==> src/rtl/vga_sync_decoder.sv <==
//------------------------------------------------------------------------------
// Module      : vga_sync_decoder
// Description : Receive-side VGA timing decoder. Samples the hsync/vsync/RGB
//               pins, recovers pixel coordinates, a per-pixel valid strobe and
//               colour, checks line/frame lengths against the nominal timing
//               and reports lock state and timing errors.
//
// Ports       : vga_clock      - pixel clock (single clock domain)
//               reset          - asynchronous, active-high reset
//               hsync, vsync   - sync inputs from pins
//               vga_red/green/blue - 4-bit colour inputs from pins
//               pixel_valid    - recovered pixel strobe (locked, active area)
//               column, row    - recovered coordinates (0 when not valid)
//               red/green/blue - colour registered with pixel_valid
//               frame_start    - pulse with pixel (row 0, column 0)
//               locked         - timing locked
//               h_error        - 1-cycle line-length error pulse (while locked)
//               v_error        - 1-cycle frame-length error pulse (while locked)
//               frame_checksum - checksum of the last fully locked frame
//               checksum_valid - 1-cycle pulse on checksum update
//
// Options     : VGA_SYNC_DECODER_CHECKSUM_EN - enables the per-frame RGB
//               checksum; when undefined frame_checksum/checksum_valid are 0.
//
// Revision    : 1.0 - initial release
//------------------------------------------------------------------------------
`default_nettype none

module vga_sync_decoder #(
    parameter int H_ACTIVE        = 640,
    parameter int H_FRONT         = 16,
    parameter int H_SYNC          = 96,
    parameter int H_BACK          = 48,
    parameter int V_ACTIVE        = 480,
    parameter int V_FRONT         = 10,
    parameter int V_SYNC          = 2,
    parameter int V_BACK          = 33,
    parameter bit SYNC_ACTIVE_LOW = 1'b1
) (
    input  logic        vga_clock,
    input  logic        reset,
    input  logic        hsync,
    input  logic        vsync,
    input  logic [3:0]  vga_red,
    input  logic [3:0]  vga_green,
    input  logic [3:0]  vga_blue,
    output logic        pixel_valid,
    output logic [31:0] column,
    output logic [31:0] row,
    output logic [3:0]  red,
    output logic [3:0]  green,
    output logic [3:0]  blue,
    output logic        frame_start,
    output logic        locked,
    output logic        h_error,
    output logic        v_error,
    output logic [15:0] frame_checksum,
    output logic        checksum_valid
);

    localparam logic [31:0] c_h_total = 32'(H_ACTIVE + H_FRONT + H_SYNC + H_BACK);
    localparam logic [31:0] c_v_total = 32'(V_ACTIVE + V_FRONT + V_SYNC + V_BACK);
    localparam logic [31:0] c_hs      = 32'(H_SYNC + H_BACK);
    localparam logic [31:0] c_vs      = 32'(V_SYNC + V_BACK);
    localparam logic [31:0] c_h_act   = 32'(H_ACTIVE);
    localparam logic [31:0] c_v_act   = 32'(V_ACTIVE);

    localparam logic [1:0] c_st_search  = 2'd0;
    localparam logic [1:0] c_st_acquire = 2'd1;
    localparam logic [1:0] c_st_locked  = 2'd2;

    // Two-stage pin capture; s2 is the data the counters are aligned to.
    logic        r_hs_s1, r_vs_s1, r_hs_s2, r_vs_s2;
    logic [11:0] r_rgb_s1, r_rgb_s2;

    logic [31:0] r_h_cnt;
    logic [31:0] r_v_cnt;
    logic        r_h_to_seen;
    logic [1:0]  r_state;

    logic        r_pixel_valid;
    logic [31:0] r_column, r_row;
    logic [11:0] r_rgb_out;
    logic        r_frame_start;
    logic        r_h_error, r_v_error;

    logic        w_hs_act_s1, w_hs_act_s2, w_vs_act_s1, w_vs_act_s2;
    logic        w_hs_edge, w_vs_edge;
    logic        w_h_timeout, w_line_err, w_frame_err, w_any_err;
    logic [31:0] w_v_cnt_chk;
    logic        w_h_win, w_v_win, w_pix_valid;
    logic [31:0] w_column, w_row;

    always_ff @(posedge vga_clock or posedge reset) begin
        if (reset) begin
            r_hs_s1  <= 1'b0;
            r_vs_s1  <= 1'b0;
            r_hs_s2  <= 1'b0;
            r_vs_s2  <= 1'b0;
            r_rgb_s1 <= '0;
            r_rgb_s2 <= '0;
        end else begin
            r_hs_s1  <= hsync;
            r_vs_s1  <= vsync;
            r_hs_s2  <= r_hs_s1;
            r_vs_s2  <= r_vs_s1;
            r_rgb_s1 <= {vga_red, vga_green, vga_blue};
            r_rgb_s2 <= r_rgb_s1;
        end
    end

    // Polarity-normalised sync levels; an assert edge is s1 active, s2 idle.
    assign w_hs_act_s1 = r_hs_s1 ^ SYNC_ACTIVE_LOW;
    assign w_hs_act_s2 = r_hs_s2 ^ SYNC_ACTIVE_LOW;
    assign w_vs_act_s1 = r_vs_s1 ^ SYNC_ACTIVE_LOW;
    assign w_vs_act_s2 = r_vs_s2 ^ SYNC_ACTIVE_LOW;
    assign w_hs_edge   = w_hs_act_s1 & ~w_hs_act_s2;
    assign w_vs_edge   = w_vs_act_s1 & ~w_vs_act_s2;

    // Timeout fires on the first cycle the saturated count is seen; a late
    // edge landing on that same cycle folds into the same single error.
    assign w_h_timeout = (r_h_cnt == c_h_total) && !r_h_to_seen;
    assign w_line_err  = (w_hs_edge && (r_h_cnt != c_h_total - 32'd1)) || w_h_timeout;

    // A coincident hsync edge still counts toward the frame being closed.
    assign w_v_cnt_chk = r_v_cnt + 32'(w_hs_edge);
    assign w_frame_err = (w_vs_edge && (w_v_cnt_chk != c_v_total)) ||
                         (w_hs_edge && !w_vs_edge && (r_v_cnt == c_v_total));
    assign w_any_err   = w_line_err | w_frame_err;

    always_ff @(posedge vga_clock or posedge reset) begin
        if (reset) begin
            r_h_cnt     <= '0;
            r_h_to_seen <= 1'b0;
            r_v_cnt     <= '0;
        end else begin
            if (w_hs_edge) begin
                r_h_cnt     <= '0;
                r_h_to_seen <= 1'b0;
            end else begin
                if (r_h_cnt != c_h_total) begin
                    r_h_cnt <= r_h_cnt + 32'd1;
                end
                if (w_h_timeout) begin
                    r_h_to_seen <= 1'b1;
                end
            end
            // Saturating one past the frame length makes the frame timeout
            // a single transition rather than a repeating condition.
            if (w_vs_edge) begin
                r_v_cnt <= '0;
            end else if (w_hs_edge && (r_v_cnt != c_v_total + 32'd1)) begin
                r_v_cnt <= r_v_cnt + 32'd1;
            end
        end
    end

    assign w_h_win     = (r_h_cnt >= c_hs) && (r_h_cnt < c_hs + c_h_act);
    assign w_v_win     = (r_v_cnt >= c_vs) && (r_v_cnt < c_vs + c_v_act);
    assign w_pix_valid = (r_state == c_st_locked) && w_h_win && w_v_win;
    assign w_column    = r_h_cnt - c_hs;
    assign w_row       = r_v_cnt - c_vs;

    always_ff @(posedge vga_clock or posedge reset) begin
        if (reset) begin
            r_state   <= c_st_search;
            r_h_error <= 1'b0;
            r_v_error <= 1'b0;
        end else begin
            r_h_error <= (r_state == c_st_locked) && w_line_err;
            r_v_error <= (r_state == c_st_locked) && w_frame_err;
            case (r_state)
                c_st_search: begin
                    if (w_vs_edge) begin
                        r_state <= c_st_acquire;
                    end
                end
                c_st_acquire: begin
                    if (w_any_err) begin
                        r_state <= c_st_search;
                    end else if (w_vs_edge) begin
                        r_state <= c_st_locked;
                    end
                end
                c_st_locked: begin
                    if (w_any_err) begin
                        r_state <= c_st_search;
                    end
                end
                default: r_state <= c_st_search;
            endcase
        end
    end

    always_ff @(posedge vga_clock or posedge reset) begin
        if (reset) begin
            r_pixel_valid <= 1'b0;
            r_column      <= '0;
            r_row         <= '0;
            r_rgb_out     <= '0;
            r_frame_start <= 1'b0;
        end else begin
            r_pixel_valid <= w_pix_valid;
            r_column      <= w_pix_valid ? w_column : '0;
            r_row         <= w_pix_valid ? w_row : '0;
            r_rgb_out     <= w_pix_valid ? r_rgb_s2 : '0;
            r_frame_start <= w_pix_valid && (w_column == '0) && (w_row == '0);
        end
    end

    assign pixel_valid = r_pixel_valid;
    assign column      = r_column;
    assign row         = r_row;
    assign red         = r_rgb_out[11:8];
    assign green       = r_rgb_out[7:4];
    assign blue        = r_rgb_out[3:0];
    assign frame_start = r_frame_start;
    assign locked      = (r_state == c_st_locked);
    assign h_error     = r_h_error;
    assign v_error     = r_v_error;

`ifdef VGA_SYNC_DECODER_CHECKSUM_EN
    logic [15:0] r_accum;
    logic [15:0] r_checksum;
    logic        r_checksum_valid;
    // Set when a frame opens with the FSM (remaining or becoming) locked;
    // any error drops it, so only frames spent wholly in LOCKED publish.
    logic        r_frame_locked;

    always_ff @(posedge vga_clock or posedge reset) begin
        if (reset) begin
            r_accum          <= '0;
            r_checksum       <= '0;
            r_checksum_valid <= 1'b0;
            r_frame_locked   <= 1'b0;
        end else begin
            r_checksum_valid <= 1'b0;
            if (w_vs_edge || w_any_err) begin
                r_accum <= '0;
            end else if (w_pix_valid) begin
                r_accum <= r_accum + {4'b0000, r_rgb_s2};
            end
            if (w_vs_edge) begin
                if (r_frame_locked && (r_state == c_st_locked) && !w_any_err) begin
                    r_checksum       <= r_accum;
                    r_checksum_valid <= 1'b1;
                end
                r_frame_locked <= !w_any_err &&
                                  ((r_state == c_st_acquire) || (r_state == c_st_locked));
            end else if (w_any_err) begin
                r_frame_locked <= 1'b0;
            end
        end
    end

    assign frame_checksum = r_checksum;
    assign checksum_valid = r_checksum_valid;
`else
    assign frame_checksum = 16'h0000;
    assign checksum_valid = 1'b0;
`endif

endmodule

`default_nettype wire
==> config.mk <==
export PLATFORM = asap7
export DESIGN_NAME = vga_sync_decoder
export DESIGN_NICKNAME = d
export VERILOG_FILES = /design/src/rtl/vga_sync_decoder.sv
export SDC_FILE = /design/constraint.sdc
export NUM_CORES = 1
export LEC_CHECK = 0
export BUFFER_PORTS_ARGS = -buffer_cell BUFx2_ASAP7_75t_R
export CAP_MARGIN = 20
export CORE_MARGIN = 1
export CORE_UTILIZATION = 47
export CORNER = BC
export CTS_CLUSTER_SIZE = 10
export DETAILED_ROUTE_END_ITERATION = 8
export PLACE_DENSITY = 0.72
export SKIP_CTS_REPAIR_TIMING = 1
export SLEW_MARGIN = 20
export SYNTH_ARGS = -nofsm -noshare
export SYNTH_HDL_FRONTEND = slang
export SYNTH_SLANG_ARGS = --single-unit
==> constraint.sdc <==
# times in ps, capacitances in fF
create_clock -name vga_clock -period 380 [get_ports vga_clock]
set_clock_uncertainty 15 [all_clocks]
set_input_delay 76 -clock vga_clock [delete_from_list [all_inputs] [get_ports vga_clock]]
set_output_delay 76 -clock vga_clock [all_outputs]
set_load 1 [all_outputs]
==> results of run 1 <==
## state kept, by name, indices dropped and copies added (netlist names)
name,flops
frame_start,1
r_hs_s2,1
r_h_cnt,32
column,10
pixel_valid,1
r_rgb_out,12
v_error,1
r_rgb_s2,12
row,9
r_v_cnt,32
r_h_to_seen,1
r_rgb_s1,12
h_error,1
r_vs_s1,1
r_hs_s1,1
r_state,2
r_vs_s2,1
## cell usage after synthesis (2+ instances only)
cell         number  area, um^2
XOR2x2           35        5.61
AND3x1           57        4.99
AND2x2           33        2.89
BUFx2            96        7.00
AND4x1           13        1.33
XNOR2x2           9        1.44
AOI21x1          10        1.17
OR4x1            35        3.57
OR5x2             2       0.262
NOR2x1           28        2.45
INVx1            72        3.15
AO21x1            8       0.700
OR3x4             3       0.394
OR4x2             2       0.233
NAND3x1           2       0.321
NAND2x1          25        2.19
OR3x1            29        2.54
OR2x2            19        1.66
OA21x2           10        1.02
AND5x1           12        1.40
DFFASRHQNx1     130        49.3
OR5x1            16        1.87
AOI211x1          2       0.350
OAI21x1          18        2.10
OR2x4             6       0.700
## routing by layer
layer | share of wire, % | track usage [%] | up-vias
M7 | 0 | 0 | -
M6 | 0 | 0 | 0
M5 | 3.4 | 2.94 | 0
M4 | 10 | 2.46 | 74
M3 | 48 | 15.0 | 430
M2 | 38 | 19.2 | 3653
M1 | - | - | 2436
## logic make-up (layout without fill, tap and decap cells)
family                    count (synthesis)  after routing  share of synthesized area [%]
xor gates and xnor gates                 44             44                           7.09
other                                     2            192                         0.0879
AOI/OAI and AO/OA                        51             51                           5.74
buffers and inverters                   170            195                           10.4
DFF                                     130            130                           49.5
and+or+nand+nor                         284            284                           27.1
## where the power goes
group / leakage (nW) / total [mW] / internal, mW / switching [mW]
sequential: 13.5 / 0.338 / 0.330 / 0.00779
combinational: 38.6 / 0.101 / 0.0382 / 0.0625
clock: 4.76 / 0.563 / 0.299 / 0.264
## per-stage QoR
stage / util, % / setup slack [ps] / hold slack [ps] / area (um^2)
after global placement: 53.0 / 40.2 / 15.9 / 110
after detailed placement: 53.0 / 38.9 / 16.4 / 110
after floorplan: - / 9.86 / 15.8 / 108
after global routing: 56.8 / 28.8 / 4.48 / 118
after CTS: 56.3 / 34.7 / -5.02 / 117
final: 56.8 / 33.8 / 8.49 / 118
## worst max-delay path: cells and delay by family (launching register included)
family	cells	cell delay (ps)
xor+xnor	1	25
simple gates	7	246
flops	1	42
## final cells by class
type | instances | area (um^2)
fill | 1036 | 89.4
sequential | 130 | 49.3
multi-input combinational | 379 | 39.8
tie | 192 | 8.40
timing repair buffer | 91 | 7.13
clock buffer | 18 | 3.60
clock inverter | 14 | 3.25
inverter | 72 | 3.18
tap | 106 | 3.09
## how the worst max path moves through the flow
stage,endpoint,cells after the start
floorplan,r_h_cnt[31]$_DFFE_PP0P_,9
global placement,r_h_cnt[31]$_DFFE_PP0P_,8
detailed placement,r_h_cnt[31]$_DFFE_PP0P_,8
CTS,r_h_cnt[31]$_DFFE_PP0P_,8
global route,r_h_cnt[31]$_DFFE_PP0P_,8
finish,r_h_cnt[31]$_DFFE_PP0P_,8
==> metrics.md, run 1 <==
| Metric | Value |
|---|---|
| Antenna Nets Post-Route | 0 |
| WL M2 | between 600 and 700 um |
| Cell Pwr Density | around 8500 nW/um^2 |
| DRT iter0 DRCs | roughly 120 |
| Synth Flop Type | DFFASRHQNx1 |
| Placed Instances | around 960 |
| Initial Util | approximately half |
| Hpwl dp | about 1300 um |
| GRT Overall Usage | under 10% |
| TritonCTS clock tree | done |
| Slew Limit Headroom | 49.9% |
| Fin cells | between 1k and 1.5k |
| Critical Path Start Type | flop |
| Die ar. | approximately 270 um^2 |
| Worst Reg-to-Reg Cells | 8 |
| Slowest-stage cell, CP | OR5x2 |
| Reg2reg end | r_h_cnt[31]$_DFFE_PP0P_ |
| Vias in the first global route | 5,906 |
| Worst Path Required | about 410 ps |
| Worst VDD drop | about 0.0028 V |
| Ports | 114 |
| Final setup fails | 0 |
| Die W | between 15 and 20 um |
| Post-synthesis cell type count | 34 |
| Pwr Total | ~1 mW |
| Final period utilization | between 90% and 100% |
| Leak | around 57 nW |
| Clock sink count | between 100 and 150 |
| Slew Limit Fails | 0 |
| Via density | approximately 6.6 |
| ANT cells | 0 |
| Clk buf depth | 2 |
| Setup TNS | 0 ps |
| FF+latch count, synth | between 100 and 150 |
| Largest net degree at the start of global routing | 61 |
| Hold_sp | vsync |
| Worst setup EP type | flop |
| Die Height | 16.6 um |
| Mapped Area | 99.5 um^2 |
| M4 routed WL | around 190 um |
| H-Tree Depth | 4 |
| Crit-path cells | OR5x2, OR5x1, OR5x2, OR3x2, OR4x2, OR4x2, XOR2x2, AND2x2 |
| Crit path from | r_h_cnt[4]$_DFFE_PP0P_ |
| Clock transition at path regs | 13 ps |
| First-pass iteration count of the detailed router | 4 |
| # port buffers | between 50 and 60 |
| GRT overflow | 0 |
| First-pass GRT wire length | about 2900 um |
| Reg-to-reg setup timing slack | between 30 and 40 ps |
| Area of the core | approximately 210 um^2 |
| Mean Syn Cell Area | between 0.1 and 0.15 um^2 |
| Outcome | finished, final reports clean |
| # Max-Cap Violations | 0 |
| Min-Delay Path Class | in2reg |
| Most frequent cells in the layout | DFFASRHQNx1 (130), TIEHIx1 (130), INVx1 (71), BUFx2 (65), TIELOx1 (62) |
| Final nets | around 900 |
| Crit-path max FO | 7 |
| Worst-Skew Late Latency | approximately 63 ps |
| Measured slew at the worst slew-check pin | between 150 and 200 ps |
| Residual DRC | 0 |
| Fin. Hold Viols | 0 |
| Worst EP arrival | roughly 380 ps |
| RePlAce Congestion | between 0.5 and 0.6 |
| Routed len/inst | approximately 1.8 um |
| Crit Path Category | reg2reg |
| Seq/Total Area, Yosys | roughly half |
| Min Tclk post-route | 346 ps |
| YS warnings | 1 |
| Ys async rst share | 100% |
| Worst hold path endpoint | r_vs_s1$_DFF_PP0_ |
| Routed wl M3 | between 800 and 900 um |
| Root Buffer | BUFx4 |
| RSZ-0062 raised after global routing | false |
| Achievable clock frequency | between 2 and 3 GHz |
| Drt total wl | 1790 um |
| Clock buffer count from CTS | 17 |
| Synthesized instance count | approximately 700 |
| Area grow syn2layout | 18.3% |
| Crit path largest cell delay | 48 ps |
| FP Rows | 53 |
| Vias | about 6.6k |
| Hold depth | 2 |
| Share of cells above drive strength 1 | 27.5% |
| R2R Path Start | r_h_cnt[4]$_DFFE_PP0P_ |
Power figures use the tool's default switching activity.
==> run 2, diff against run 1 <==
--- a/config.mk
+++ b/config.mk
@@ -8,11 +8,10 @@
 export BUFFER_PORTS_ARGS = -buffer_cell BUFx2_ASAP7_75t_R
 export CAP_MARGIN = 20
 export CORE_MARGIN = 1
-export CORE_UTILIZATION = 47
+export CORE_UTILIZATION = 25
 export CORNER = BC
 export CTS_CLUSTER_SIZE = 10
 export DETAILED_ROUTE_END_ITERATION = 8
-export PLACE_DENSITY = 0.72
 export SKIP_CTS_REPAIR_TIMING = 1
 export SLEW_MARGIN = 20
 export SYNTH_ARGS = -nofsm -noshare
==> metrics.md, run 2 (synthesized netlist as in run 1, its figures left out) <==
| Metric | Value |
|---|---|
| Worst Path Required | 411 ps (about the same) |
| ANT cells | 0 (unchanged) |
| Dpl ws | 24.2 ps (-14.7 ps) |
| First-pass iteration count of the detailed router | 4 (unchanged) |
| Critical Path Start Type | flop |
| Layout Utilization | 29.7% (-27 points) |
| Die ar. | 482 um^2 (+76%) |
| Clock buffer count from CTS | 17 (unchanged) |
| Via density | 6.26 (-4.9%) |
| First-pass GRT wire length | 2890 um (-0.31%) |
| Min-Delay Path Class | in2reg |
| Antenna Nets Post-Route | 0 (unchanged) |
| Hpwl dp | 1360 um (+6.1%) |
| M4 routed WL | 167 um (-11%) |
| Vias in the first global route | 5,827 (-1.3%) |
| Cell Pwr Density | 8370 nW/um^2 (-1.7%) |
| RSZ-0062 raised after global routing | false |
| # Max-Cap Violations | 0 (unchanged) |
| Worst VDD drop | 0.00299 V (+5.9%) |
| Crit-path max FO | 7 (unchanged) |
| Achievable clock frequency | 2.76 GHz (-4.3%) |
| FP Rows | 73 (+38%) |
| Residual DRC | 0 (unchanged) |
| Largest net degree at the start of global routing | 56 (-8.2%) |
| Most frequent cells in the layout | DFFASRHQNx1 (130), TIEHIx1 (130), INVx1 (71), BUFx2 (67), TIELOx1 (62) |
| Min Tclk post-route | 362 ps (+15.5 ps) |
| H-Tree Depth | 4 (unchanged) |
| GRT overflow | 0 (unchanged) |
| Leak | 56.3 nW (-0.99%) |
| Clock sink count | 130 (unchanged) |
| Slew Limit Headroom | 61.0% (+11 points) |
| Area grow syn2layout | 17.4% |
| WL M2 | 742 um (+8.8%) |
| Worst-Skew Late Latency | 63 ps (about the same) |
| Worst EP arrival | 393 ps (+14 ps) |
| Clk buf depth | 2 (unchanged) |
| GRT Overall Usage | 4.58% (-3.4 points) |
| Worst setup EP type | flop |
| Routed wl M3 | 853 um (-1.0%) |
| Fin cells | 1,040 (+3.8%) |
| Fin. Hold Viols | 0 (unchanged) |
| Clock transition at path regs | 12 ps (about the same) |
| Final setup margin | 18.3 ps (-15.5 ps) |
| Die W | 22.0 um (+33%) |
| Crit Path Category | reg2reg |
| Slew Limit Fails | 0 (unchanged) |
| Measured slew at the worst slew-check pin | 125 ps (-35.3 ps) |
| Area of the core | 393 um^2 (+90%) |
| Ports | 114 (unchanged) |
| # port buffers | 51 (unchanged) |
| Routed len/inst | 1.77 um (-1.3%) |
| Outcome | finished, final reports clean |
| Setup TNS | 0 ps (unchanged) |
| RePlAce Congestion | 0.566 (-5.3%) |
| Biggest regs | r_h_cnt x32, r_v_cnt x32 |
| Initial Util | 25.3% (-23 points) |
| Placed Instances | 994 (+4.0%) |
| Drt total wl | 1840 um (+2.4%) |
| Die Height | 22.0 um (+33%) |
| Root Buffer | BUFx4 |
| Final setup fails | 0 (unchanged) |
| Vias | 6,511 (-1.2%) |
| Final nets | 897 (-0.22%) |
| TritonCTS clock tree | done |
| DRT iter0 DRCs | 144 (+17%) |
| Share of cells above drive strength 1 | 27.3% (-0.16 points) |
| Final period utilization | 95.2% (+4.1 points) |
## run 2: cell types whose count changed in the layout (fill, tap and decap cells not counted), sizes merged
cell and change:
BUF +2, CKINVDC -8, INV +4
## run 2: cell type report
class,count,area [um^2]
clock buffer,22,4.16
fill,1781,276
tap,146,4.26
inverter,72,3.18
multi-input combinational,379,39.8
tie,192,8.40
clock inverter,10,0.860
timing repair buffer,89,6.90
sequential,130,49.3
## run 2: layer usage
metal  vias to the layer above  track usage (%)  share of wire, %
M7                           -                0                 0
M6                           0                0                 0
M5                           0             1.78               4.0
M4                          79             1.37               9.1
M3                         393             8.55                46
M2                        3607             10.8                40
M1                        2432                -                 -
## run 2: through the flow
step	power [mW]	hold WS (ps)	area, um^2
5_1_grt	1.01	6.64	117
2_1_floorplan	0.436	15.8	108
3_5_place_dp	0.440	16.2	111
3_3_place_gp	0.439	16.2	111
4_1_cts	0.982	-4.89	116
6_report	0.977	9.32	117
## run 2: path summary, 6_finish.rpt
kind / startpoint / to / slack (ps) / depth (start not counted)
max reg2reg: r_h_cnt[3]$_DFFE_PP0P_ / r_h_cnt[31]$_DFFE_PP0P_ / 18 / 8
min: vga_green[3] / r_rgb_s1[7]$_DFF_PP0_ / 9 / 2
max: r_h_cnt[3]$_DFFE_PP0P_ / r_h_cnt[31]$_DFFE_PP0P_ / 18 / 8
min reg2reg: r_rgb_s1[8]$_DFF_PP0_ / r_rgb_s2[8]$_DFF_PP0_ / 13 / 1
max in group asynchronous: reset / r_v_cnt[18]$_DFFE_PP0P_ / 235 / 3
min in group asynchronous: reset / r_rgb_out[4]$_DFF_PP0_ / 23 / 2
## run 2: power breakdown
part           leakage, nW  internal [mW]  total (mW)  switching, mW
registers             13.5          0.331       0.340        0.00938
clock network         4.54          0.317       0.541          0.223
logic                 38.2         0.0363      0.0965         0.0602
## run 2: worst max-delay path, cell delays in order, from the launching register on
cell and delay, ps:
DFFASRHQNx1 53, OR5x2 44, OR5x1 37, OR5x2 49, OR3x2 31, OR4x2 40
OR4x2 36, XOR2x2 25, AND2x2 14
